<file path="config.mk">
export PLATFORM = ihp-sg13g2
export DESIGN_NAME = therm_enc_pipe
export DESIGN_NICKNAME = d
export VERILOG_FILES = /design/src/rtl/therm_enc_pkg.sv /design/src/rtl/therm_or_tree.sv /design/src/rtl/therm_enc_pipe.sv
export SDC_FILE = /design/constraint.sdc
export NUM_CORES = 1
export LEC_CHECK = 0
export ABC_AREA = 1
export BUFFER_PORTS_ARGS = -buffer_cell sg13g2_buf_2
export CAP_MARGIN = 10
export CORE_MARGIN = 20
export CORE_UTILIZATION = 40
export CTS_BUF_LIST = sg13g2_buf_2
export CTS_CLUSTER_SIZE = 8
export DETAILED_ROUTE_END_ITERATION = 8
export SKIP_LAST_GASP = 1
export SYNTH_ARGS = -nofsm -noshare
export SYNTH_HDL_FRONTEND = slang
export SYNTH_SLANG_ARGS = --single-unit
</file>
<file path="constraint.sdc">
create_clock -name clk -period 1.95 [get_ports clk]
set_clock_uncertainty 0.15 [all_clocks]
set_input_delay 0.2925 -clock clk [delete_from_list [all_inputs] [get_ports clk]]
set_output_delay 0.2925 -clock clk [all_outputs]
set_load 0.02 [all_outputs]
</file>
<file path="src/rtl/therm_enc_pkg.sv">
// Shared helpers for the flash-ADC thermometer encoder: majority vote, latency math, default width.
package therm_enc_pkg;

    localparam int unsigned NBITS_DFLT = 6;
    localparam int unsigned W          = 2 ** NBITS_DFLT;

    function automatic logic maj3(input logic a, input logic b, input logic c);
        return (a & b) | (a & c) | (b & c);
    endfunction

    // Input register + bubble-fix register + one register per REG_EVERY tree levels.
    function automatic int unsigned enc_latency(input int unsigned nbits, input int unsigned reg_every);
        return 2 + (nbits + reg_every - 1) / reg_every;
    endfunction

endpackage

</file>
<file path="src/rtl/therm_or_tree.sv">
// Pipelined OR fat tree: one-hot (or residual multi-hot) word -> OR of hot indices, plus all-zero flag.
module therm_or_tree #(
    parameter int unsigned NBITS     = 6,
    parameter int unsigned REG_EVERY = 2
) (
    input  logic                  clk,
    input  logic                  rst_n,
    input  logic [2**NBITS-1:0]   hot,
    output logic [NBITS-1:0]      code,
    output logic                  zero
);

    localparam int unsigned NW = 1 << NBITS;

    // Each node carries the partial index code of its subtree and a "no bit hot" flag.
    // Tracking "none" instead of "any" lets every pipeline register reset to zero.
    for (genvar l = 0; l <= NBITS; l++) begin : g_lvl
        localparam int unsigned NN = NW >> l;
        logic [NN-1:0]    none;
        logic [NBITS-1:0] part [NN];

        if (l == 0) begin : g_leaf
            assign none = ~hot;
            for (genvar j = 0; j < NN; j++) begin : g_zero
                assign part[j] = '0;
            end
        end else begin : g_node
            localparam logic [NBITS-1:0] BIT = NBITS'(1) << (l - 1);
            logic [NN-1:0]    none_c;
            logic [NBITS-1:0] part_c [NN];

            // The right child holds indices with bit (l-1) set.
            for (genvar j = 0; j < NN; j++) begin : g_pair
                assign none_c[j] = g_lvl[l-1].none[2*j] & g_lvl[l-1].none[2*j+1];
                assign part_c[j] = g_lvl[l-1].part[2*j] | g_lvl[l-1].part[2*j+1]
                                 | (g_lvl[l-1].none[2*j+1] ? '0 : BIT);
            end

            if ((l % REG_EVERY == 0) || (l == NBITS)) begin : g_reg
                always_ff @(posedge clk or negedge rst_n) begin
                    if (!rst_n) begin
                        none <= '0;
                        part <= '{default: '0};
                    end else begin
                        none <= none_c;
                        part <= part_c;
                    end
                end
            end else begin : g_comb
                assign none = none_c;
                assign part = part_c;
            end
        end
    end

    assign code = g_lvl[NBITS].part[0];
    assign zero = g_lvl[NBITS].none[0];

endmodule

</file>
<file path="src/rtl/therm_enc_pipe.sv">
// Flash-ADC back end: bubble-corrected thermometer-to-binary encoder with flags and bubble counter.
module therm_enc_pipe
    import therm_enc_pkg::*;
#(
    parameter int unsigned NBITS     = 6,
    parameter int unsigned REG_EVERY = 2,
    parameter int unsigned CNTW      = 16
) (
    input  logic                  clk,
    input  logic                  rst_n,
    input  logic [2**NBITS-1:0]   in,
    input  logic                  in_vld,
    input  logic                  cnt_clr,
    output logic [NBITS-1:0]      code,
    output logic                  out_vld,
    output logic                  ovr,
    output logic                  udr,
    output logic                  bub,
    output logic [CNTW-1:0]       bub_cnt
);

    localparam int unsigned NW  = 1 << NBITS;
    localparam int unsigned NST = enc_latency(NBITS, REG_EVERY) - 2;

    logic [NW-1:0] s0_t;
    logic          s0_vld;
    logic [NW-1:0] fix_c;
    logic [NW-1:0] hot_c;
    logic [NW-1:0] s1_hot;
    logic          s1_vld;
    logic          s1_ovr;
    logic          s1_bub;
    logic [NST-1:0] vld_dl;
    logic [NST-1:0] ovr_dl;
    logic [NST-1:0] bub_dl;

    // S0: unconditional input capture
    always_ff @(posedge clk or negedge rst_n) begin
        if (!rst_n) begin
            s0_t   <= '0;
            s0_vld <= 1'b0;
        end else begin
            s0_t   <= in;
            s0_vld <= in_vld;
        end
    end

    // 3-input majority with edge replication at both ends of the word
    for (genvar i = 0; i < NW; i++) begin : g_fix
        localparam int unsigned LO = (i == 0) ? 0 : i - 1;
        localparam int unsigned HI = (i == NW - 1) ? NW - 1 : i + 1;
        assign fix_c[i] = maj3(s0_t[LO], s0_t[i], s0_t[HI]);
    end

    assign hot_c = fix_c & ~{1'b0, fix_c[NW-1:1]};

    // S1: one-hot and flags of the corrected word
    always_ff @(posedge clk or negedge rst_n) begin
        if (!rst_n) begin
            s1_hot <= '0;
            s1_vld <= 1'b0;
            s1_ovr <= 1'b0;
            s1_bub <= 1'b0;
        end else begin
            s1_hot <= hot_c;
            s1_vld <= s0_vld;
            s1_ovr <= &fix_c;
            s1_bub <= |(s0_t ^ fix_c);
        end
    end

    therm_or_tree #(
        .NBITS     (NBITS),
        .REG_EVERY (REG_EVERY)
    ) u_tree (
        .clk   (clk),
        .rst_n (rst_n),
        .hot   (s1_hot),
        .code  (code),
        .zero  (udr)
    );

    // Sideband delay lines matched to the tree pipeline depth
    always_ff @(posedge clk or negedge rst_n) begin
        if (!rst_n) begin
            vld_dl <= '0;
            ovr_dl <= '0;
            bub_dl <= '0;
        end else begin
            vld_dl <= NST'({vld_dl, s1_vld});
            ovr_dl <= NST'({ovr_dl, s1_ovr});
            bub_dl <= NST'({bub_dl, s1_bub});
        end
    end

    assign out_vld = vld_dl[NST-1];
    assign ovr     = ovr_dl[NST-1];
    assign bub     = bub_dl[NST-1];

    // Saturating bubble-event counter, clear wins over increment
    always_ff @(posedge clk or negedge rst_n) begin
        if (!rst_n) begin
            bub_cnt <= '0;
        end else if (cnt_clr) begin
            bub_cnt <= '0;
        end else if (out_vld && bub && (bub_cnt != {CNTW{1'b1}})) begin
            bub_cnt <= bub_cnt + CNTW'(1);
        end
    end

endmodule
</file>
# Word level (Yosys, flattened, before mapping)
# Cells that the tools add are included.
classes:
  mux: 65
  reduce_logical: 5
  eq_ne: 1
  n_addsub: 1
  bitwise_logic: 381
ops:
  columns: ["op", "count"]
  rows:
  - ["$or A6 B6 Y6", 62]
  - ["$and A1 B1 Y1", 188]
  - ["$or A1 B1 Y1", 127]
  - ["$and A64 B64 Y64", 1]
  - ["$not A63 Y64", 1]
  - ["$not A64 Y64", 1]
  - ["$reduce_and A64 Y1", 1]
  - ["$reduce_or A64 Y1", 1]
  - ["$xor A64 B64 Y64", 1]
  - ["$mux W1", 32]
  - ["$mux W16", 2]
  - ["$mux W2", 16]
  - ["$mux W3", 8]
  - ["$add A16 B1 Y16 const B", 1]
  - ["$mux W4", 4]
  - ["$ne A16 B16 Y1 const B", 1]
  - ["$mux W5", 2]
  - ["$mux W6", 1]
  - ["$logic_and A1 B1 Y1", 2]
  - ["$reduce_bool A2 Y1", 1]
word_totals:
  wordCells: 487
  input_bits: 68
  output_inout_bits: 26
  ff_bits: 304

# Depth between registers and ports, before layout
# Gate-level depths: netlist of run 1.
logic_depth:
  depth_word: 5
  ltp_mapped: 12
  mapped_depth_nobuf: 12

# Hierarchy
# From an unflattened synthesis of run 1, not the netlist that was laid out.
unflattened:
  hier_cells: 934
  area_unflattened_um2: 17406.8
modules_own_cells:
  columns: ["mod", "area_per_inst_um2", "cells_each", "n_inst"]
  rows:
  - ["therm_enc_pipe", 12156.0, 675, 1]
  - ["therm_or_tree", 5250.9, 259, 1]

# Worst setup path before layout of run 1
# OpenSTA, ideal clock, no wires.
synth_path:
  kind: "register to register"
  startpoint: "register bub_cnt[0]"
  endpoint: "register bub_cnt[14]"
  setup_slack_ns: 0.121
  path_stages_with_launch: 13
  n_path_buf: 1
  period_less_slack_ns: 1.829
  arrival_time_ns: 1.561
  cell_sequence: "dfrbpq_1 nand2_2 nor3_2 nand4_1 nor3_2 nand4_1 nor3_2 nand3_1 nand2_2 nand2_2 buf_8 nand2_2 nand2_2"
synth_via:
  elab_chain_len: 3
synth_lines:
  columns: ["element", "line_no", "rtl"]
  rows:
  - ["start: declaration", "therm_enc_pipe.sv:19", "output logic [CNTW-1:0] bub_cnt"]
  - ["start signal: assignment", "therm_enc_pipe.sv:107", "bub_cnt <= bub_cnt + CNTW'(1);"]
  - ["$add A16 B1 Y16 / $ne A16 B16 Y1 (equally long branches)", "therm_enc_pipe.sv:107, therm_enc_pipe.sv:106", null]
  - ["$mux W16 / $logic_and A1 B1 Y1 (equally long branches)", "therm_enc_pipe.sv:106", "end else if (out_vld && bub && (bub_cnt != {CNTW{1'b1}})) begin"]
  - ["$mux W16 / $reduce_bool A2 Y1 (equally long branches)", null, null]
# Several ways; a longest one is shown, not always the timed one. The select of a mux whose other input is x is not followed.
# A chain may end at the register's enable or synchronous reset.

# Worst setup path in the final report of run 1
layout_path:
  startpoint: "register bub_cnt[0]"
  endpoint: "register bub_cnt[6]"
# Same word-level chain as after synthesis.

==> results of run 1 <==
## cells by family (layout without fill, tap and decap cells)
kind of cell,after synthesis,in the layout
and+or+nand+nor,346,346
buffers and inverters,113,414
AOI/OAI and AO/OA,159,159
DFF,232,232
## cell type report
| class | count | area (sq um) |
|---|---|---|
| multi-input cells | 505 | 4670 |
| flip-flops and latches | 232 | 11400 |
| repair buffers | 223 | 2420 |
| clock inverters | 20 | 116 |
| fillers | 2298 | 21100 |
| clock buffers | 65 | 590 |
| inverters | 106 | 577 |
## worst max-delay path, stage by stage, from the launching register on
cell and delay (ns):
dfrbpq_2 0.21, nand2_2 0.08, nor3_2 0.14, nand4_1 0.19
nor3_2 0.14, nand4_1 0.15, nor3_2 0.14, nand3_1 0.15
nand2_2 0.08, buf_2 0.12, nand3_1 0.10, nand2_2 0.05
## power breakdown
part	total, uW	internal [uW]	switching, uW
Sequential	6720	6630	94.6
Clock	1750	684	1070
Combinational	552	255	297
Total	9030	7570	1460
## cells in the final DEF (no fill, tap or decap), types with 3 or more instances in the layout
master	Yosys	final
and2_1	3	3
inv_2	0	4
nor3_2	3	3
nand3_1	20	20
a22oi_1	13	13
nor4_1	12	12
a221oi_1	3	3
dfrbpq_1	232	230
and3_1	27	27
nand2_1	80	80
buf_4	1	4
o21ai_1	57	57
nand4_1	12	12
or4_1	13	13
buf_2	0	161
nor2b_1	17	17
nor2_1	66	66
a21o_1	8	8
nand2_2	23	23
nor3_1	34	34
a21oi_1	78	78
inv_1	106	122
dlygate4sd3_1	0	66
buf_1	5	57
nand2b_1	34	34
## registers in the layout (all words and copies together) (netlist names)
register           cells
s0_t                  64
s1_bub                 1
s0_vld                 1
bub_cnt               16
vld_dl                 3
u_tree.g_lvl.none     20
ovr_dl                 3
u_tree.zero            1
u_tree.code            6
s1_ovr                 1
bub_dl                 3
s1_hot                64
u_tree.g_lvl.part     48
s1_vld                 1
## cells in the mapped netlist
| cell type | count |
|---|---|
| a22oi_1 | 13 |
| nor3_1 | 34 |
| nor2_1 | 66 |
| and4_1 | 2 |
| nor2b_1 | 17 |
| a21oi_1 | 78 |
| nor4_1 | 12 |
| o21ai_1 | 57 |
| nor3_2 | 3 |
| nand2b_1 | 34 |
| a21o_1 | 8 |
| buf_8 | 1 |
| a221oi_1 | 3 |
| nand3_1 | 20 |
| nand2_2 | 23 |
| nand4_1 | 12 |
| buf_4 | 1 |
| or4_1 | 13 |
| nand2_1 | 80 |
| dfrbpq_1 | 232 |
| buf_1 | 5 |
| and3_1 | 27 |
| inv_1 | 106 |
| and2_1 | 3 |
## routing by layer
layer,GRT usage (%),routed length (microns),vias to the layer above
Metal5,0,0,-
Metal4,0.0738,753,0
Metal3,9.81,12100,133
Metal2,15.5,15300,3012
Metal1,-,-,3611
## through the flow
step / setup WS [ns] / cell area [sq um] / hold WS, ns / util (%) / std cells
after global placement: 0.203 / 17900 / 0.0346 / 43.8 / 993
final: 0.133 / 19700 / 0.0461 / 48.3 / 1151
after detailed placement: 0.110 / 17900 / 0.0342 / 43.8 / 993
after floorplan: 0.121 / 16700 / 0.0336 / - / 850
after CTS: 0.0895 / 19700 / 0.0468 / 48.2 / 1144
after global routing: 0.00208 / 19700 / 0.0518 / 48.3 / 1151
## timing repair
action	in CTS	in global routing
setup buffers	0	7
endpoints found under the hold margin	67	0
setup endpoints to repair	0	15
resized for setup	0	4
hold buffers	66	0
## worst paths after layout
path / start / depth (start not counted) / end / slack [ns]
worst min register to register: vld_dl[1] / 0 / vld_dl[2] / 0.05
worst max register to register: bub_cnt[0] / 11 / bub_cnt[6] / 0.13
min in group asynchronous: rst_n / 2 / bub_cnt[6] / 0.13
worst min-delay path: vld_dl[1] / 0 / vld_dl[2] / 0.05
max in group asynchronous: rst_n / 4 / s1_hot[22] / 1.06
worst max-delay path: bub_cnt[0] / 11 / bub_cnt[6] / 0.13
==> results.txt, run 1 <==
status - completed
simple-gate share of the synthesized area - 18.9%
mux cell area share after synthesis - 0%
Mapped Nets - 918
slew margin rel. - 87.3%
Clock transition at path regs - 0.05 ns
compound-gate portion of the synthesized area - 9.05%
DR pass1 iterations - 5
Post-Synthesis Cells - 850
share of layout cells above drive strength 1 - 17.1%
Synth Warn # - 1
startpoint types - flop
mapped cell area - 16,700 sq um
initial antenna violation count - 0
RSZ-0062 raised after global routing - false
P&R area growth vs syn - 18.3%
post-layout min period - 1.82 ns
Synth top area share - 68.1%
H-tree depth - 3
post-synth top area cell - dfrbpq_1
core footprint - 40,900 sq um
Syn Area/Cell - 19.6 sq um
DR vias - 6,756
crit path capture type - flop
crit share post-route - 93.2%
max-cap viol count - 0
Power Density - 457 nW/um^2
GRT overflow - 0
Worst IR Drop VDD - 5010 uV
number of tap instances - 0
Final #Nets - 1,196
FMAX - 550 MHz
post-route ant nets - 0
Initial DRC Count - 291
#FFs+latches synth - 232
sequential element share of the synthesized area - 68.1%
CTS root buf - buf_2
Critical Path Fanout Max - 5
DP Wirelength - 21.4 mm
routed length per instance - 24.4 microns
largest net degree at the start of global routing - 9
Synth cell types - 24
row cnt - 53
CTS tree - built
top cells by area, synth - dfrbpq_1 (68%), a21oi_1 (4.2%), nand2_1 (3.5%)
Die Y - 244 microns
max-fanout violation count - 0
Initial Util - 40.8%
CTS Buf Count - 60
Final Total Pwr - 9030 uW
post-synthesis xor/xnor area fraction - 0%
final WL - 28.1 mm
CTS Buffer Depth - 3
WS Path Type - reg2reg
Tightest Hold Check Type - reg2reg
mean number of vias per cell - 5.87
Top Ports - 94
IO Port Bufs - 93
die area - 59,700 sq um
setup TNS - 0 ns
Setup Viol. Count Final - 0
vias in the first global route - 6,900
Final Hold Fails - 0
Final Max Slew Viols - 0
leakage - 1.44 uW
Clk Latency, worst-skew pair - 0.43 ns
Worst Path Arrival - 1.98 ns
chip width - 244 microns
routability-driven placement congestion ratio - 0.508
DRC errors left - 0
largest family of logic cells by synthesized area - simple AND/OR/NAND/NOR gates
GRT Overall Usage - 6.20%
CP required - 2.11 ns
clk sink count - 232
slew at the pin with the worst max-slew slack - 0.319 ns
first-pass GRT wire length - 43.3 mm
ant diodes - 0
(Power assumes the default switching activity.)
==> inputs of run 2 (changes only) <==
--- a/config.mk
+++ b/config.mk
@@ -13,6 +13,7 @@
 export CTS_BUF_LIST = sg13g2_buf_2
 export CTS_CLUSTER_SIZE = 8
 export DETAILED_ROUTE_END_ITERATION = 8
+export SETUP_SLACK_MARGIN = 0.4
 export SKIP_LAST_GASP = 1
 export SYNTH_ARGS = -nofsm -noshare
 export SYNTH_HDL_FRONTEND = slang
==> results.txt, run 2 (synthesized netlist as in run 1, its figures left out) <==
most frequent cells in the layout - dfrbpq_1 (224), buf_2 (164), inv_1 (120)
post-route ant nets - 0 (unchanged)
startpoint types - flop
FMAX - 557 MHz (+1.2%)
largest net degree at the start of global routing - 9 (unchanged)
RSZ-0062 raised after global routing - true
WS Path Type - reg2reg
max-fanout violation count - 0 (unchanged)
status - completed
DRC errors left - 0 (unchanged)
worst hold start - vld_dl[1]
CTS root buf - buf_2
leakage - 1.43 uW (-0.66%)
fill count - 2,301 (+0.13%)
Worst Setup Slack, final - 0.154 ns (+0.0215 ns)
DP Worst Slack - 0.139 ns (+0.0285 ns)
crit path capture type - flop
Power Density - 453 nW/um^2 (-0.87%)
chip width - 244 microns (unchanged)
worst setup path endpoint - bub_cnt[2]
max-cap viol count - 0 (unchanged)
routability-driven placement congestion ratio - 0.507 (about the same)
vias in the first global route - 6,969 (+1.0%)
DR WL Metal4 - 570 microns (-24%)
Clock transition at path regs - 0.06 ns (about the same)
Top Ports - 94 (unchanged)
R2R Setup Slk - 0.15 ns (+0.02 ns)
number of tap instances - 0 (unchanged)
H-tree depth - 3 (unchanged)
Critical Path Fanout Max - 7 (+2)
GRT Overall Usage - 6.43% (+0.22 points)
CTS tree - built
row cnt - 53 (unchanged)
Clk Latency, worst-skew pair - 0.44 ns (about the same)
CTS Buf Count - 60 (unchanged)
crit share post-route - 92.1% (-1.1 points)
setup TNS - 0 ns (unchanged)
die area - 59,700 sq um (unchanged)
clk sink count - 232 (unchanged)
routed length per instance - 25.2 microns (+3.0%)
DP Area - 17,900 sq um (about the same)
P&R area growth vs syn - 19.4%
Crit. Startpoint - bub_cnt[1]
Max Used Layer - Metal4
slew at the pin with the worst max-slew slack - 0.339 ns (+0.0205 ns)
r2r worst-path depth - 12 (+1)
Metal2 wire length - 16.3 mm (+6.4%)
utilization after layout - 48.8% (+0.44 points)
DR pass1 iterations - 4 (-1)
CTS Buffer Depth - 3 (unchanged)
IO Port Bufs - 93 (unchanged)
Initial Util - 40.8% (unchanged)
Setup Viol. Count Final - 0 (unchanged)
post-layout min period - 1.80 ns (-0.0215 ns)
Initial DRC Count - 333 (+14%)
Final Max Slew Viols - 0 (unchanged)
mean number of vias per cell - 5.81 (-1.0%)
slew margin rel. - 86.5% (-0.82 points)
WL Metal3 - 12.3 mm (+1.8%)
initial antenna violation count - 0 (unchanged)
Hold Path Stages - 0 (unchanged)
DR vias - 6,728 (-0.41%)
Die Y - 244 microns (unchanged)
commonest non-fill, non-tap cell in the layout - dfrbpq_1
Worst Path Arrival - 1.95 ns (-0.03 ns)
Final Hold Fails - 0 (unchanged)
worst r2r src - bub_cnt[1]
core footprint - 40,900 sq um (unchanged)
Worst IR Drop VDD - 6810 uV (+36%)
DP Wirelength - 21.4 mm (+0.31%)
CP required - 2.11 ns (about the same)
first-pass GRT wire length - 44.6 mm (+3.0%)
reg2reg end - bub_cnt[2]
Final Cell Area - 19,900 sq um (+0.91%)
Tightest Hold Check Type - reg2reg
Final Total Pwr - 9030 uW (about the same)
final WL - 29.1 mm (+3.6%)
Final #Nets - 1,203 (+0.59%)
share of layout cells above drive strength 1 - 19.3% (+2.2 points)
GRT overflow - 0 (unchanged)
Largest regs - s0_t x64, s1_hot x64, u_tree.g_lvl.part x48
-- run 2: layout make-up --
class	instances	area (sq um)	share of cell area, %
multi-input combinational	505	4760	23.9
timing repair buffer	230	2500	12.5
sequential	232	11400	57.1
clock inverter	19	111	0.556
antenna	1	5.44	0.0273
inverter	106	579	2.91
clock buffer	65	590	2.96
-- run 2: per-stage QoR --
stage,hold slack (ns),std cells
floorplan,0.0336,850
global placement,0.0344,994
detailed placement,0.0342,994
CTS,0.0410,1154
global route,0.0190,1157
finish,0.0368,1158
-- run 2: power breakdown --
part | internal [uW] | total [uW] | switching (uW)
clock | 682 | 1740 | 1050
sequential | 6630 | 6720 | 93.0
combinational | 261 | 570 | 309
total | 7570 | 9030 | 1450
-- run 2: how the worst min path moves through the flow --
stage                     slack, ns        end
after detailed placement       0.03     s1_vld
after CTS                      0.04  vld_dl[2]
after global placement         0.03  bub_dl[0]
final                          0.04  vld_dl[2]
after floorplan                0.03  bub_dl[0]
after global routing           0.02   s0_t[20]
-- run 2: layer usage --
| metal | vias to the layer above | GRT usage (%) |
|---|---|---|
| Metal1 | 3625 | - |
| Metal2 | 3001 | 16.5 |
| Metal3 | 102 | 9.89 |
| Metal4 | 0 | 0 |
| Metal5 | - | 0 |
-- run 2: worst max-delay path, stage by stage, from the launching register on --
cell and delay (ns):
dfrbpq_2 0.21, nand2_2 0.06, nor3_2 0.09, nand4_1 0.16, nor3_2 0.12, nand4_1 0.20, nor3_2 0.14, nand3_1 0.17
nand2_2 0.09, nand2_2 0.09, buf_8 0.11, nand2_2 0.03, nand2_1 0.04
-- run 2: timing repair --
action	4_1_cts	5_1_grt
hold buffers	66	0
hold endpoints to repair	67	0
setup endpoints to repair	16	18
pin swaps	5	12
setup buffers	10	3
gates resized for setup	10	17
==> inputs of run 3 (changes only) <==
--- a/config.mk
+++ b/config.mk
@@ -9,10 +9,11 @@
 export BUFFER_PORTS_ARGS = -buffer_cell sg13g2_buf_2
 export CAP_MARGIN = 10
 export CORE_MARGIN = 20
-export CORE_UTILIZATION = 40
+export CORE_UTILIZATION = 42
 export CTS_BUF_LIST = sg13g2_buf_2
 export CTS_CLUSTER_SIZE = 8
 export DETAILED_ROUTE_END_ITERATION = 8
+export MAX_ROUTING_LAYER = Metal4
 export SETUP_SLACK_MARGIN = 0.4
 export SKIP_LAST_GASP = 1
 export SYNTH_ARGS = -nofsm -noshare
==> results.txt, run 3 (synthesized netlist as in run 1, its figures left out) <==
startpoint types - flop
Setup Viol. Count Final - 0 (unchanged)
crit share post-route - 89.9% (-2.2 points)
number of tap instances - 0 (unchanged)
slew at the pin with the worst max-slew slack - 0.232 ns (-0.107 ns)
Critical Path Fanout Max - 6 (-1)
share of layout cells above drive strength 1 - 19.6% (+0.35 points)
Tightest Hold Check Type - reg2reg
CTS tree - built
largest net degree at the start of global routing - 9 (unchanged)
H-tree depth - 3 (unchanged)
DR vias - 6,791 (+0.94%)
P&R area growth vs syn - 20.1%
routability-driven placement congestion ratio - 0.631 (+24%)
Final Max Slew Viols - 0 (unchanged)
Crit. Startpoint - bub_cnt[0]
WS Path Type - reg2reg
DP Wirelength - 21.2 mm (-0.97%)
clk sink count - 232 (unchanged)
Die Y - 239 microns (-2.0%)
GRT Overall Usage - 9.16% (+2.7 points)
setup TNS - 0 ns (unchanged)
post-layout min period - 1.75 ns (-0.0428 ns)
ant diodes - 0 (-1)
final WL - 29.0 mm (-0.50%)
Initial DRC Count - 382 (+15%)
reg2reg end - bub_cnt[2]
worst r2r src - bub_cnt[0]
crit path capture type - flop
DRC errors left - 0 (unchanged)
Final Hold Fails - 0 (unchanged)
Top Ports - 94 (unchanged)
status - completed
CTS Buf Count - 61 (+1.7%)
routed length per instance - 24.7 microns (-1.7%)
RSZ-0062 raised after global routing - true
IO Port Bufs - 93 (unchanged)
CP required - 2.11 ns (about the same)
Clk Latency, worst-skew pair - 0.45 ns (about the same)
worst setup path endpoint - bub_cnt[2]
most frequent cells in the layout - dfrbpq_1 (224), buf_2 (167), inv_1 (128)
commonest non-fill, non-tap cell in the layout - dfrbpq_1
DR pass1 iterations - 4 (unchanged)
core footprint - 39,100 sq um (-4.4%)
chip width - 239 microns (-2.0%)
mean number of vias per cell - 5.79 (-0.27%)
GRT overflow - 0 (unchanged)
post-route ant nets - 0 (unchanged)
Worst Path Arrival - 1.91 ns (-0.04 ns)
Largest regs - s0_t x64, s1_hot x64, u_tree.g_lvl.part x48
row cnt - 52 (-1.9%)
initial antenna violation count - 0 (unchanged)
r2r worst-path depth - 11 (-1)
Initial Util - 42.7% (+1.9 points)
first-pass GRT wire length - 45.0 mm (+0.90%)
Fin Hold WS - 0.0308 ns (-0.00593 ns)
vias in the first global route - 6,981 (+0.17%)
max-fanout violation count - 0 (unchanged)
leakage - 1.30 uW (-8.7%)
slew margin rel. - 90.7% (+4.3 points)
CTS Buffer Depth - 3 (unchanged)
Worst IR Drop VDD - 4510 uV (-34%)
Power Density - 456 nW/um^2 (+0.52%)
die area - 57,300 sq um (-4.0%)
Final #Nets - 1,208 (+0.42%)
Clock transition at path regs - 0.06 ns (about the same)
CTS root buf - buf_2
max-cap viol count - 0 (unchanged)
FMAX - 571 MHz (+2.4%)
R2R Setup Slk - 0.20 ns (+0.04 ns)
==> run 3: final cells by class <==
type | count | area (sq um)
inverters | 106 | 579
clock inverters | 30 | 187
fillers | 2182 | 19000
clock buffers | 65 | 590
repair buffers | 234 | 2540
multi-input cells | 505 | 4760
flip-flops and latches | 232 | 11400
==> run 3: worst min-delay path by stage <==
stage               startpoint  cells after the start         to  slack, ns
finish                  s1_bub                      0  bub_dl[0]       0.03
CTS                     s1_bub                      0  bub_dl[0]       0.03
floorplan               s1_bub                      0  bub_dl[0]       0.03
global placement     vld_dl[0]                      0  vld_dl[1]       0.03
global route            s1_bub                      0  bub_dl[0]       0.03
detailed placement      s0_vld                      0     s1_vld       0.03
==> run 3: what timing repair did <==
item | 4_1_cts | 5_1_grt
hold buffers | 67 | 0
pin swaps | 6 | 12
gates resized for setup | 12 | 18
setup buffers | 11 | 9
hold endpoints to repair | 70 | 0
endpoints found under the setup margin | 16 | 18
==> run 3: power by group <==
part / switching (uW) / internal, uW
clock network: 1130 / 711
registers: 93.9 / 6630
logic: 309 / 262
==> run 3: per-stage QoR <==
stage               setup slack (ns)  utilization (%)  instances  total power, uW  cell area, sq um
finish                         0.197             51.3       1172             9130             20000
global route                  0.0221             51.3       1172             9450             20000
CTS                            0.186             51.0       1163             9160             19900
detailed placement            0.0827             45.8        990             7290             17900
global placement               0.188             45.8        990             7280             17900
floorplan                      0.174                -        850             7050             16700
==> run 3: critical path, cell delays in order, from the launching register on <==
cell and delay [ns]:
dfrbpq_2 0.21, nand2_2 0.06, nor3_2 0.12, nand4_1 0.17
nor3_2 0.11, nand4_1 0.18, nor3_2 0.12, nand3_1 0.13
nand2_2 0.09, buf_2 0.11, nand3_1 0.11, nand2_2 0.06
==> run 3: metal layers <==
layer	wire length (microns)	GRT usage, %
Metal4	695	0.363
Metal2	16300	17.0
Metal5	0	-
Metal3	12000	9.93
